[src/rtl/capture_pkg.sv]
// Shared constants and state encoding for the triggered sample capture engine.
package capture_pkg;

    localparam int unsigned CAP_DEPTH  = 512;
    localparam int unsigned CAP_ADDR_W = 9;
    localparam int unsigned CAP_DATA_W = 16;

    typedef logic [2:0] cap_state_t;

    localparam cap_state_t IDLE      = 3'd0;
    localparam cap_state_t PRETRIG   = 3'd1;
    localparam cap_state_t WAIT_TRIG = 3'd2;
    localparam cap_state_t POST      = 3'd3;
    localparam cap_state_t DONE      = 3'd4;

    // States in which incoming samples are written into the ring.
    function automatic logic is_capture_state(input cap_state_t st);
        return (st == PRETRIG) || (st == WAIT_TRIG) || (st == POST);
    endfunction

endpackage

[src/rtl/sample_capture_writer.sv]
// Circular pre/post-trigger capture into the FPGA-side port of the sample buffer.
// Reports the trigger address and the oldest sample of the completed window.
module sample_capture_writer
    import capture_pkg::*;
#(
    parameter int unsigned DATA_W = CAP_DATA_W,
    parameter int unsigned ADDR_W = CAP_ADDR_W,
    parameter int unsigned DEPTH  = CAP_DEPTH
) (
    input  logic              clk,
    input  logic              reset,
    input  logic [DATA_W-1:0] in_data,
    input  logic              in_valid,
    input  logic              arm,
    input  logic              abort,
    input  logic              trig,
    input  logic [ADDR_W-1:0] pre_len,
    output logic [ADDR_W-1:0] buf_address,
    output logic [DATA_W-1:0] buf_writedata,
    output logic              buf_write,
    output logic              buf_chipselect,
    output logic [1:0]        buf_byteenable,
    output logic              busy,
    output logic              done,
    output logic [ADDR_W-1:0] start_addr,
    output logic [ADDR_W-1:0] trig_addr
);

    // One extra bit so that a full 512-sample post window fits.
    localparam int unsigned CNT_W = ADDR_W + 1;

    cap_state_t        state_q, state_d;
    logic [ADDR_W-1:0] wr_ptr_q, wr_ptr_d;
    logic [ADDR_W-1:0] pre_len_q, pre_len_d;
    logic [CNT_W-1:0]  pre_cnt_q, pre_cnt_d;
    logic [CNT_W-1:0]  post_cnt_q, post_cnt_d;
    logic [ADDR_W-1:0] trig_addr_q, trig_addr_d;
    logic [ADDR_W-1:0] start_addr_q, start_addr_d;

    logic [ADDR_W-1:0] buf_address_q;
    logic [DATA_W-1:0] buf_writedata_q;
    logic              buf_write_q;
    logic              busy_q;
    logic              done_q;

    logic              accept;
    logic [CNT_W-1:0]  post_len;
    logic [CNT_W-1:0]  pre_cnt_inc;
    logic [CNT_W-1:0]  post_cnt_inc;

    assign accept       = in_valid && is_capture_state(state_q);
    assign post_len     = CNT_W'(DEPTH) - CNT_W'(pre_len_q);
    assign pre_cnt_inc  = pre_cnt_q + CNT_W'(1);
    assign post_cnt_inc = post_cnt_q + CNT_W'(1);

    always_comb begin
        state_d      = state_q;
        pre_len_d    = pre_len_q;
        pre_cnt_d    = pre_cnt_q;
        post_cnt_d   = post_cnt_q;
        trig_addr_d  = trig_addr_q;
        start_addr_d = start_addr_q;
        // The write pointer advances even on an abort cycle: that sample is still written.
        wr_ptr_d     = accept ? (wr_ptr_q + ADDR_W'(1)) : wr_ptr_q;

        if (abort) begin
            state_d = IDLE;
        end else begin
            case (state_q)
                IDLE, DONE: begin
                    if (arm) begin
                        pre_len_d  = pre_len;
                        pre_cnt_d  = '0;
                        post_cnt_d = '0;
                        state_d    = (pre_len != '0) ? PRETRIG : WAIT_TRIG;
                    end
                end
                PRETRIG: begin
                    if (accept) begin
                        pre_cnt_d = pre_cnt_inc;
                        if (pre_cnt_inc == CNT_W'(pre_len_q)) begin
                            state_d = WAIT_TRIG;
                        end
                    end
                end
                WAIT_TRIG: begin
                    if (accept && trig) begin
                        trig_addr_d  = wr_ptr_q;
                        start_addr_d = wr_ptr_q - pre_len_q;
                        post_cnt_d   = CNT_W'(1);
                        state_d      = (post_len == CNT_W'(1)) ? DONE : POST;
                    end
                end
                POST: begin
                    if (accept) begin
                        post_cnt_d = post_cnt_inc;
                        if (post_cnt_inc == post_len) begin
                            state_d = DONE;
                        end
                    end
                end
                default: state_d = IDLE;
            endcase
        end
    end

    always_ff @(posedge clk) begin
        if (reset) begin
            state_q         <= IDLE;
            wr_ptr_q        <= '0;
            pre_len_q       <= '0;
            pre_cnt_q       <= '0;
            post_cnt_q      <= '0;
            trig_addr_q     <= '0;
            start_addr_q    <= '0;
            buf_address_q   <= '0;
            buf_writedata_q <= '0;
            buf_write_q     <= 1'b0;
            busy_q          <= 1'b0;
            done_q          <= 1'b0;
        end else begin
            state_q      <= state_d;
            wr_ptr_q     <= wr_ptr_d;
            pre_len_q    <= pre_len_d;
            pre_cnt_q    <= pre_cnt_d;
            post_cnt_q   <= post_cnt_d;
            trig_addr_q  <= trig_addr_d;
            start_addr_q <= start_addr_d;
            buf_write_q  <= accept;
            if (accept) begin
                buf_address_q   <= wr_ptr_q;
                buf_writedata_q <= in_data;
            end
            // Status flags are derived from the next state so they line up with the last write.
            busy_q <= is_capture_state(state_d);
            done_q <= (state_d == DONE);
        end
    end

    assign buf_address    = buf_address_q;
    assign buf_writedata  = buf_writedata_q;
    assign buf_write      = buf_write_q;
    assign buf_chipselect = buf_write_q;
    assign buf_byteenable = 2'b11;
    assign busy           = busy_q;
    assign done           = done_q;
    assign start_addr     = start_addr_q;
    assign trig_addr      = trig_addr_q;

endmodule

[config.mk]
export PLATFORM = asap7
export DESIGN_NAME = sample_capture_writer
export DESIGN_NICKNAME = d
export VERILOG_FILES = /design/src/rtl/capture_pkg.sv /design/src/rtl/sample_capture_writer.sv
export SDC_FILE = /design/constraint.sdc
export NUM_CORES = 1
export LEC_CHECK = 0
export BUFFER_PORTS_ARGS = -buffer_cell BUFx2_ASAP7_75t_R
export CAP_MARGIN = 10
export CORE_MARGIN = 1
export CORE_UTILIZATION = 50
export CORNER = TC
export CTS_CLUSTER_SIZE = 30
export DETAILED_ROUTE_END_ITERATION = 8
export HOLD_SLACK_MARGIN = 6.0
export PLACE_DENSITY_LB_ADDON = 0.08
export RECOVER_POWER = 25
export SYNTH_ARGS = -nofsm -noshare
export SYNTH_HDL_FRONTEND = slang
export SYNTH_SLANG_ARGS = --single-unit
[constraint.sdc]
# times in ps, capacitances in fF
create_clock -name clk -period 510 [get_ports clk]
set_input_delay 76.5 -clock clk [delete_from_list [all_inputs] [get_ports clk]]
set_output_delay 76.5 -clock clk [all_outputs]
set_load 0.5 [all_outputs]
==> flow_metrics.py, run 1 <==
metrics = {
    "drt": {
        "vias": 4902,
        "drc": 0,
        "ant_nets": 0,
        "vias_per_cell": 7.00,
        "wl_m2_microns": 545,
        "wl_m3_microns": 660,
        "routedWlPerCell_microns": 1.93,
        "first_pass_iters": 4,
        "wl_m4_microns": 87,
        "drt_iter0_markers": 123,
        "wirelength_microns": 1350,
    },
    "clock_network": {
        "clock_path_buffers": 2,
        "cts_resized": 0,
        "clk_latency_ps": 65,
        "cts-root-buf": "BUFx4",
        "clock_sinks": 86,
        "ctsHoldBuffers": 0,
        "cts-buffers-inserted": 9,
        "postCtsSetupBuffers": 0,
        "cts_max_level": 3,
        "clk_pin_slew_worst_paths_ps": 27,
        "cts_tree": "built",
    },
    "yosys": {
        "synthTopCellsByCount": "DFFHQNx1 (86), INVx1 (78), OA211x2 (54)",
        "synth_ff_type": "DFFHQNx1",
        "synth_cells": 557,
        "synth.avg_cell_area_sq_um": 0.125,
        "synth.area.top_cells": "DFFHQNx1 (36%), OA211x2 (9.0%), XNOR2x2 (7.6%)",
        "yosysSeqAreaShare": 0.359,
        "synth_seq_cells": 86,
        "synthArstFlopShare": 0,
        "synth_cell_type_count": 37,
        "synth.most_common_cell": "DFFHQNx1",
        "synth_warnings": 1,
        "synth_area_sq_um": 69.8,
        "yosysTopAreaCellShare": 0.359,
        "yosys.area.top_type": "DFFHQNx1",
    },
    "worst_hold_path": {
        "worstHoldStart": "pre_len[8]",
        "hp-class": "in2reg",
        "hold_depth": 2,
        "holdPathEnd": "pre_len_q[8]$_SDFFE_PP0P_",
    },
    "die": {
        "coreArea_sq_um": 137,
        "core.rowCount": 43,
        "die_w_microns": 13.8,
        "die_area_sq_um": 191,
        "ioPinCount": 80,
        "chipHeight_microns": 13.8,
        "initial_utilization": 0.511,
    },
    "setup_path": {
        "worstReg2RegStart": "pre_len_q[0]$_SDFFE_PP0P_",
        "worstReg2RegEnd": "start_addr[7]$_SDFFE_PP0P_",
        "crit_required_ps": 570,
        "worstSetupPathType": "reg2reg",
        "worstPathMaxFanout": 3,
        "r2r_slack_ps": 56,
        "ff2ff_path_depth": 14,
        "arrival_ps": 514,
        "cp-start-kind": "flip-flop",
        "critPathCaptureType": "flip-flop",
    },
    "pwr": {
        "swShare": 0.268,
        "powerDensity_nw_per_um2": 5120,
        "share_seq_of_total_power": 0.531,
        "p_comb_frac": 0.159,
        "p_switching_mw": 0.105,
        "power.total_mw": 0.394,
        "leakage_nw": 72.5,
        "cell_internal_pwr_mw": 0.288,
        "clockPowerShare": 0.310,
        "ir_drop_mv": 1.84,
    },
    "cells_and_area": {
        "drive_gt1_frac": 0.419,
        "area_delta_synth_final_pct": 10.1,
        "finalNonFillerCells": 700,
        "nFillCells": 787,
        "antennaDiodeCount": 0,
        "nets": 645,
    },
    "timing": {
        "max_slew_margin": 0.263,
        "finalClockSkew_ps": 4.22,
        "worst_pin_slew_ps": 236,
        "finalCriticalPeriod_ps": 454,
        "fin_tns_setup_ps": 0,
        "finalMaxSlewViolations": 0,
        "worst_slack_ps": 56.3,
        "finalSetupViolations": 0,
        "period_share": 0.890,
        "grt_setup_unrepaired": "no",
        "fmax_mhz": 2200,
        "finalHoldViolCount": 0,
    },
    "outcome": {
        "status": "complete, no violations",
    },
    "global_routing": {
        "grt_max_degree": 71,
        "grt_pass1_vias": 4577,
        "grt_overflow": 0,
        "grt_pass1_wl_microns": 2160,
        "globalRouteTotalUtil": 0.0868,
    },
    "placed_design": {
        "gp_congestion": 0.550,
        "io_buffer_count": 77,
        "placed_cells_incl_taps": 684,
        "dp_hpwl_microns": 981,
        "place_ws_ps": 59.3,
    },
    "job": {
        "drv_cap": 0,
    },
}
-- metal layers --
| layer | part of all wire | GRT usage | vias up |
|---|---|---|---|
| M4 | 0.064 | 0.0196 | 61 |
| M6 | 0 | 0 | 0 |
| M7 | 0 | 0 | - |
| M1 | - | - | 1937 |
| M2 | 0.40 | 0.190 | 2650 |
| M3 | 0.49 | 0.178 | 254 |
| M5 | 0.044 | 0.0351 | 0 |
-- stage by stage --
stage	hold slack, ps	area [sq um]	utilization
2_1_floorplan	67.8	69.9	-
3_3_place_gp	70.0	75.2	0.550
3_5_place_dp	70.1	75.2	0.550
4_1_cts	40.3	76.9	0.562
5_1_grt	37.5	76.9	0.562
6_report	41.5	76.9	0.562
-- cell type report --
cell class	instances	area, sq um	area share
clock buffers	12	1.31	0.0171
clock inverters	4	0.350	0.00455
inverters	78	3.43	0.0446
multi-input cells	350	38.0	0.495
flip-flops and latches	86	25.1	0.326
well taps	86	2.51	0.0326
tie cells	2	0.0875	0.00114
repair buffers	82	6.05	0.0787
-- flip-flops by register name (all words and copies together) (netlist names) --
register	count
trig_addr	9
state_q	3
start_addr	9
buf_writedata	16
pre_len_q	9
wr_ptr_q	9
buf_chipselect	1
buf_address	9
busy	1
post_cnt_q	10
pre_cnt_q	10
-- worst max-delay path, stage by stage, from the launching register on --
cell and delay, ps:
DFFHQNx1 58, INVx1 18, AND2x2 28, MAJx2 29, MAJx2 30, FAx1 21
INVx1 18, FAx1 23, INVx1 19, FAx1 39, FAx1 32, XNOR2x2 37
XNOR2x2 34, OR3x1 28, OA211x2 35
-- cells in the final DEF, fill, tap and decap left out, drive strengths merged --
| master | count |
|---|---|
| OAI22 | 2 |
| BUF | 94 |
| XOR2 | 6 |
| AOI211 | 2 |
| NOR2 | 20 |
| AND2 | 9 |
| OR4 | 12 |
| AND3 | 17 |
| FA | 5 |
| OR3 | 34 |
| OA22 | 2 |
| XNOR2 | 35 |
| INV | 82 |
| OA21 | 20 |
| OR2 | 25 |
| NAND2 | 51 |
| OAI21 | 5 |
| OA31 | 1 |
| TIEHI | 2 |
| AO21 | 21 |
| NOR3 | 1 |
| AO221 | 1 |
| AO32 | 1 |
| AND4 | 6 |
| AND5 | 3 |
| OA222 | 1 |
| AOI21 | 9 |
| OA211 | 54 |
| DFFHQN | 86 |
| AO211 | 1 |
| OR5 | 2 |
| MAJ | 4 |
-- power by group through the flow --
stage	registers [mW]	logic [mW]	clock network, mW
floorplan	0.215	0.0554	0
detailed placement	0.218	0.0627	0
CTS	0.209	0.0630	0.124
global placement	0.218	0.0625	0
finish	0.209	0.0627	0.122
global route	0.209	0.0657	0.130
-- how the worst max path moves through the flow --
stage	slack [ps]	to	startpoint
floorplan	56	start_addr[7]$_SDFFE_PP0P_	pre_len_q[0]$_SDFFE_PP0P_
detailed placement	59	start_addr[7]$_SDFFE_PP0P_	pre_len_q[0]$_SDFFE_PP0P_
global route	40	start_addr[7]$_SDFFE_PP0P_	pre_len_q[0]$_SDFFE_PP0P_
finish	56	start_addr[7]$_SDFFE_PP0P_	pre_len_q[0]$_SDFFE_PP0P_
global placement	65	start_addr[7]$_SDFFE_PP0P_	pre_len_q[0]$_SDFFE_PP0P_
CTS	54	start_addr[7]$_SDFFE_PP0P_	pre_len_q[0]$_SDFFE_PP0P_
-- cells by family (layout without fill, tap and decap cells) --
logic type	Yosys count	count (layout)	synth area share
AND/OR/NAND/NOR	180	180	0.233
AO/OA/AOI/OAI	120	120	0.195
buffers and inverters	120	176	0.0952
flip-flops	86	86	0.359
XOR/XNOR	41	41	0.0946
adder cells (fa/ha/maj)	9	9	0.0221
other	1	2	0.000627
Note: power is estimated with default switching activity, not from simulation.
==> run 2, diff against run 1 <==
BUFFER_PORTS_ARGS = default   (was -buffer_cell BUFx2_ASAP7_75t_R)
DONT_BUFFER_PORTS = 1   (was default)
==> run 2 against run 1 <==
Global-route usage down 0.085 points. Wire length decreased by 1.0%. Non-clock buffer count decreased by 75. Flip-flop and latch count stayed put. Clock power is essentially flat. Die area unchanged. Maximum frequency down 0.27%. Register-to-register slack hardly changed. Combinational power shrank 12%. Utilization down 4.0 points. Total power down 2.3%. Critical path type unchanged.
==> flow_metrics.py, run 2 (same netlist as run 1, synthesis figures left out) <==
metrics = {
    "cells_and_area": {
        "area_delta_synth_final_pct": 2.17,
        "drive_gt1_frac": 0.336,
        "final_core_util": 0.522,
        "nets": 570,
        "final_cell_mix": "DFFHQNx1 (86), INVx1 (77), OA211x2 (54)",
        "final_area_sq_um": 71.3,
        "largest_reg_flops": 16,
        "nFillCells": 738,
        "antennaDiodeCount": 0,
        "mostFrequentLayoutCell": "DFFHQNx1",
    },
    "setup_path": {
        "worstReg2RegStart": "pre_len_q[0]$_SDFFE_PP0P_",
        "worstSetupPathType": "reg2reg",
        "critPathCaptureType": "flip-flop",
        "arrival_ps": 515,
        "worstPathMaxFanout": 3,
        "worstReg2RegEnd": "start_addr[7]$_SDFFE_PP0P_",
        "ff2ff_path_depth": 14,
        "crit_required_ps": 570,
        "r2r_slack_ps": 55,
        "cp-start-kind": "flip-flop",
    },
    "placed_design": {
        "io_buffer_count": 0,
        "place_area_sq_um": 69.6,
        "dp_hpwl_microns": 952,
        "gp_congestion": 0.555,
    },
    "timing": {
        "period_share": 0.892,
        "max_slew_margin": 0.308,
        "fin_tns_setup_ps": 0,
        "finalMaxSlewViolations": 0,
        "finalClockSkew_ps": 4.34,
        "finalCriticalPeriod_ps": 455,
        "finalSetupViolations": 0,
        "grt_setup_unrepaired": "no",
        "finalHoldViolCount": 0,
        "worst_pin_slew_ps": 221,
        "fmax_mhz": 2200,
    },
    "die": {
        "die_w_microns": 13.8,
        "coreArea_sq_um": 137,
        "chipHeight_microns": 13.8,
        "ioPinCount": 80,
        "die_area_sq_um": 191,
        "initial_utilization": 0.511,
        "core.rowCount": 43,
    },
    "drt": {
        "drc": 0,
        "wirelength_microns": 1340,
        "vias_per_cell": 7.30,
        "vias": 4556,
        "ant_nets": 0,
        "first_pass_iters": 4,
        "routedWlPerCell_microns": 2.15,
        "drt_iter0_markers": 127,
    },
    "clock_network": {
        "cts-buffers-inserted": 9,
        "clk_latency_ps": 66,
        "postCtsSetupBuffers": 0,
        "cts_max_level": 3,
        "clock_path_buffers": 2,
        "clk_pin_slew_worst_paths_ps": 27,
        "cts-root-buf": "BUFx4",
        "cts_resized": 0,
        "clock_sinks": 86,
        "cts_tree": "built",
    },
    "job": {
        "drv_cap": 0,
    },
    "global_routing": {
        "grt_pass1_vias": 4097,
        "grt.m3_usage": 0.163,
        "grt_use_m2": 0.195,
        "grt_pass1_wl_microns": 2090,
        "grt_max_degree": 71,
        "globalRouteTotalUtil": 0.0860,
        "global_route.usage.m4": 0.0235,
        "busiest_layer": "M2",
        "grt_overflow": 0,
    },
    "pwr": {
        "clockPowerShare": 0.313,
        "share_seq_of_total_power": 0.543,
        "powerDensity_nw_per_um2": 5390,
        "cell_internal_pwr_mw": 0.282,
        "ir_drop_mv": 1.84,
        "p_comb_frac": 0.144,
        "p_switching_mw": 0.103,
        "power.total_mw": 0.385,
        "swShare": 0.268,
        "leakage_nw": 64.7,
    },
    "outcome": {
        "status": "complete, no violations",
    },
    "worst_hold_path": {
        "worstHoldStart": "reset",
        "hp-class": "in2reg",
        "hold_depth": 2,
        "holdPathEnd": "state_q[1]$_SDFF_PP0_",
    },
}
[run 2: changes by cell type in the layout (fill, tap and decap cells not counted)]
cell | before | now
INVx5 | 2 | 1
BUFx2 | 78 | 2
INVx6 | 0 | 1
[run 2: power groups by stage]
stage | clock [mW] | combinational (mW) | sequential, mW
floorplan | 0 | 0.0554 | 0.215
global placement | 0 | 0.0539 | 0.218
detailed placement | 0 | 0.0542 | 0.218
CTS | 0.122 | 0.0555 | 0.209
global route | 0.127 | 0.0584 | 0.209
finish | 0.120 | 0.0553 | 0.209
[run 2: layout make-up]
type | count | area (sq um) | area share
multi-input cells | 350 | 38.0 | 0.533
flip-flops and latches | 86 | 25.1 | 0.352
inverters | 78 | 3.43 | 0.0480
well taps | 86 | 2.51 | 0.0352
clock buffers | 11 | 1.24 | 0.0174
repair buffers | 7 | 0.583 | 0.00818
clock inverters | 4 | 0.365 | 0.00511
tie cells | 2 | 0.0875 | 0.00123
[run 2: layer usage]
layer	vias to the layer above	routed length, microns
M7	-	0
M6	0	0
M5	2	83
M4	66	100
M3	226	611
M2	2474	543
M1	1788	-
[run 2: per-stage QoR]
| step | setup WS, ps | std cells | hold slack, ps |
|---|---|---|---|
| after detailed placement | 58.7 | 607 | 69.9 |
| after global placement | 64.4 | 607 | 70.5 |
| final | 55.1 | 624 | 20.9 |
| after floorplan | 55.5 | 558 | 67.8 |
| after global routing | 33.4 | 624 | 17.3 |
| after CTS | 52.8 | 624 | 18.9 |
[run 2: worst max-delay path by stage]
stage | start | slack, ps | endpoint | depth (start not counted)
after detailed placement | pre_len_q[0]$_SDFFE_PP0P_ | 59 | start_addr[7]$_SDFFE_PP0P_ | 14
after floorplan | pre_len_q[0]$_SDFFE_PP0P_ | 56 | start_addr[7]$_SDFFE_PP0P_ | 14
after global routing | pre_len_q[0]$_SDFFE_PP0P_ | 33 | start_addr[7]$_SDFFE_PP0P_ | 14
after global placement | pre_len_q[0]$_SDFFE_PP0P_ | 64 | start_addr[7]$_SDFFE_PP0P_ | 14
after CTS | pre_len_q[0]$_SDFFE_PP0P_ | 53 | start_addr[7]$_SDFFE_PP0P_ | 14
final | pre_len_q[0]$_SDFFE_PP0P_ | 55 | start_addr[7]$_SDFFE_PP0P_ | 14
[run 2: what timing repair did]
| item | 4_1_cts | 5_1_grt |
|---|---|---|
| endpoints found under the hold margin | 13 | 0 |
| hold buffers | 2 | 0 |
| setup endpoints to repair | 0 | 0 |
[run 2: critical path, stage by stage, from the launching register on]
cell      delay (ps)
DFFHQNx1          59
INVx1             17
AND2x2            28
MAJx2             29
MAJx2             29
FAx1              21
INVx1             18
FAx1              23
INVx1             19
FAx1              39
FAx1              32
XNOR2x2           37
XNOR2x2           34
OR3x1             28
OA211x2           35
==> run 3, diff against run 2 <==
ABC_AREA = 1   (was default)
REMOVE_ABC_BUFFERS = 1   (was default)
==> run 3 against run 2 <==
First-iteration DRC count down 30%. Largest power group unchanged. Via count up 0.35%. Global-route usage down 0.13 points. Design area up 7.2%. Wire length unchanged.
==> flow_metrics.py, run 3 <==
metrics = {
    "outcome": {
        "status": "complete, no violations",
    },
    "timing": {
        "finalHoldViolCount": 0,
        "finalCriticalPeriod_ps": 413,
        "finalClockSkew_ps": 3.87,
        "worst_hold_slack_ps": 15.4,
        "finalSetupViolations": 0,
        "finalMaxSlewViolations": 0,
        "fin_tns_setup_ps": 0,
        "fmax_mhz": 2420,
        "period_share": 0.810,
        "max_slew_margin": 0.218,
        "worst_pin_slew_ps": 250,
        "grt_setup_unrepaired": "no",
    },
    "die": {
        "die_area_sq_um": 200,
        "coreArea_sq_um": 144,
        "core.rowCount": 44,
        "ioPinCount": 80,
        "die_w_microns": 14.2,
        "initial_utilization": 0.514,
        "chipHeight_microns": 14.2,
    },
    "global_routing": {
        "grt_pass1_wl_microns": 2140,
        "globalRouteTotalUtil": 0.0847,
        "grt_pass1_vias": 4390,
        "grt_max_degree": 73,
        "grt_overflow": 0,
    },
    "drt": {
        "first_pass_iters": 3,
        "wirelength_microns": 1340,
        "vias": 4572,
        "drt_iter0_markers": 89,
        "vias_per_cell": 6.76,
        "ant_nets": 0,
        "routedWlPerCell_microns": 1.98,
        "drc": 0,
    },
    "yosys": {
        "synthTopCellsByCount": "INVx1 (112), DFFHQNx1 (86), OA21x2 (84)",
        "synth_cell_type_count": 38,
        "synth_warnings": 1,
        "synth.most_common_cell": "INVx1",
        "synth.area.top_cells": "DFFHQNx1 (34%), OA21x2 (12%), XOR2x2 (7.0%)",
        "synth_seq_cells": 86,
        "synth.avg_cell_area_sq_um": 0.124,
        "yosysSeqAreaShare": 0.340,
        "synth_ff_type": "DFFHQNx1",
        "yosys.area.top_type": "DFFHQNx1",
        "synthArstFlopShare": 0,
        "yosysTopAreaCellShare": 0.340,
        "synth_cells": 595,
        "synth_area_sq_um": 73.8,
    },
    "placed_design": {
        "io_buffer_count": 0,
        "dp_hpwl_microns": 966,
        "gp_congestion": 0.528,
    },
    "cells_and_area": {
        "area_delta_synth_final_pct": 3.55,
        "antennaDiodeCount": 0,
        "mostFrequentLayoutCell": "INVx1",
        "final_cell_mix": "INVx1 (111), DFFHQNx1 (86), OA21x2 (84)",
        "drive_gt1_frac": 0.344,
        "largest_reg_flops": 16,
        "nets": 619,
        "final_core_util": 0.532,
    },
    "pwr": {
        "leakage_nw": 67.8,
        "ir_drop_mv": 1.43,
        "powerDensity_nw_per_um2": 5280,
        "power.total_mw": 0.404,
    },
    "clock_network": {
        "clk_latency_ps": 65,
        "cts-root-buf": "BUFx4",
        "clk_pin_slew_worst_paths_ps": 27,
        "cts-buffers-inserted": 9,
        "clock_sinks": 86,
        "cts_tree": "built",
        "clock_path_buffers": 2,
        "cts_max_level": 3,
    },
    "setup_path": {
        "worstPathMaxFanout": 7,
        "worstReg2RegStart": "pre_len_q[0]$_SDFFE_PP0P_",
        "startpoint": "pre_len_q[0]$_SDFFE_PP0P_",
        "crit_required_ps": 564,
        "critPathCaptureType": "flip-flop",
        "cp-start-kind": "flip-flop",
        "worstSetupPathType": "reg2reg",
        "arrival_ps": 467,
    },
    "worst_hold_path": {
        "worstHoldStart": "reset",
        "hp-class": "in2reg",
    },
    "job": {
        "drv_cap": 0,
    },
}
run 3: path summary, 6_finish.rpt:
kind | to | slack (ps) | depth (start not counted)
max | start_addr[8]$_SDFFE_PP0P_ | 97 | 13
min | start_addr[1]$_SDFFE_PP0P_ | 15 | 2
max reg2reg | start_addr[8]$_SDFFE_PP0P_ | 97 | 13
min reg2reg | start_addr[1]$_SDFFE_PP0P_ | 54 | 1
run 3: layer usage:
layer	routed length (microns)	up-vias	global-route usage
M3	622	182	0.163
M7	0	-	0
M5	49	0	0.0256
M4	106	58	0.0272
M6	0	0	0
M2	560	2486	0.199
M1	-	1846	-
run 3: final cells by class:
cell class                      count  area (sq um)
Inverter                          118          5.26
Clock inverter                      4         0.671
Tap cell                           88          2.57
Fill cell                         766          67.2
Sequential cell                    86          25.1
Timing Repair Buffer                2         0.160
Tie cell                            2        0.0875
Clock buffer                       12          1.31
Multi-Input combinational cell    364          41.3
run 3: power breakdown:
part / internal, mW / leakage [nW] / switching, mW
sequential: 0.205 / 19.0 / 0.00643
clock: 0.0513 / 2.17 / 0.0756
combinational: 0.0327 / 46.7 / 0.0331
run 3: stage by stage:
| stage | instance area, sq um | worst slack, ps | instances |
|---|---|---|---|
| floorplan | 71.7 | 116 | 570 |
| global placement | 74.4 | 98.3 | 659 |
| detailed placement | 74.4 | 94.6 | 659 |
| CTS | 76.5 | 92.6 | 676 |
| global route | 76.5 | 80.0 | 676 |
| finish | 76.5 | 96.7 | 676 |
run 3: logic make-up after synthesis:
kind of cell    count (synthesis)  share of synthesized area
xor+xnor                       39                     0.0855
simple gates                  153                      0.216
fa+ha+maj                       5                     0.0138
compound gates                167                      0.244
flops                          86                      0.340
other cells                     1                   0.000592
buf+inv                       144                      0.100
run 3: critical path: stages (launching register included):
cell      delay (ps)
DFFHQNx1          89
INVx1             26
NAND2x1           24
OA21x2            28
OAI22x1           14
FAx1              25
INVx1             18
FAx1              22
INVx1             18
FAx1              36
OA21x2            32
OAI22x1           12
XOR2x2            37
OA21x2            20
run 3: timing repair:
action,4_1_cts,5_1_grt
endpoints found under the hold margin,6,0
endpoints found under the setup margin,0,0
setup buffers,0,0
resized for setup,0,0
hold buffers,1,0
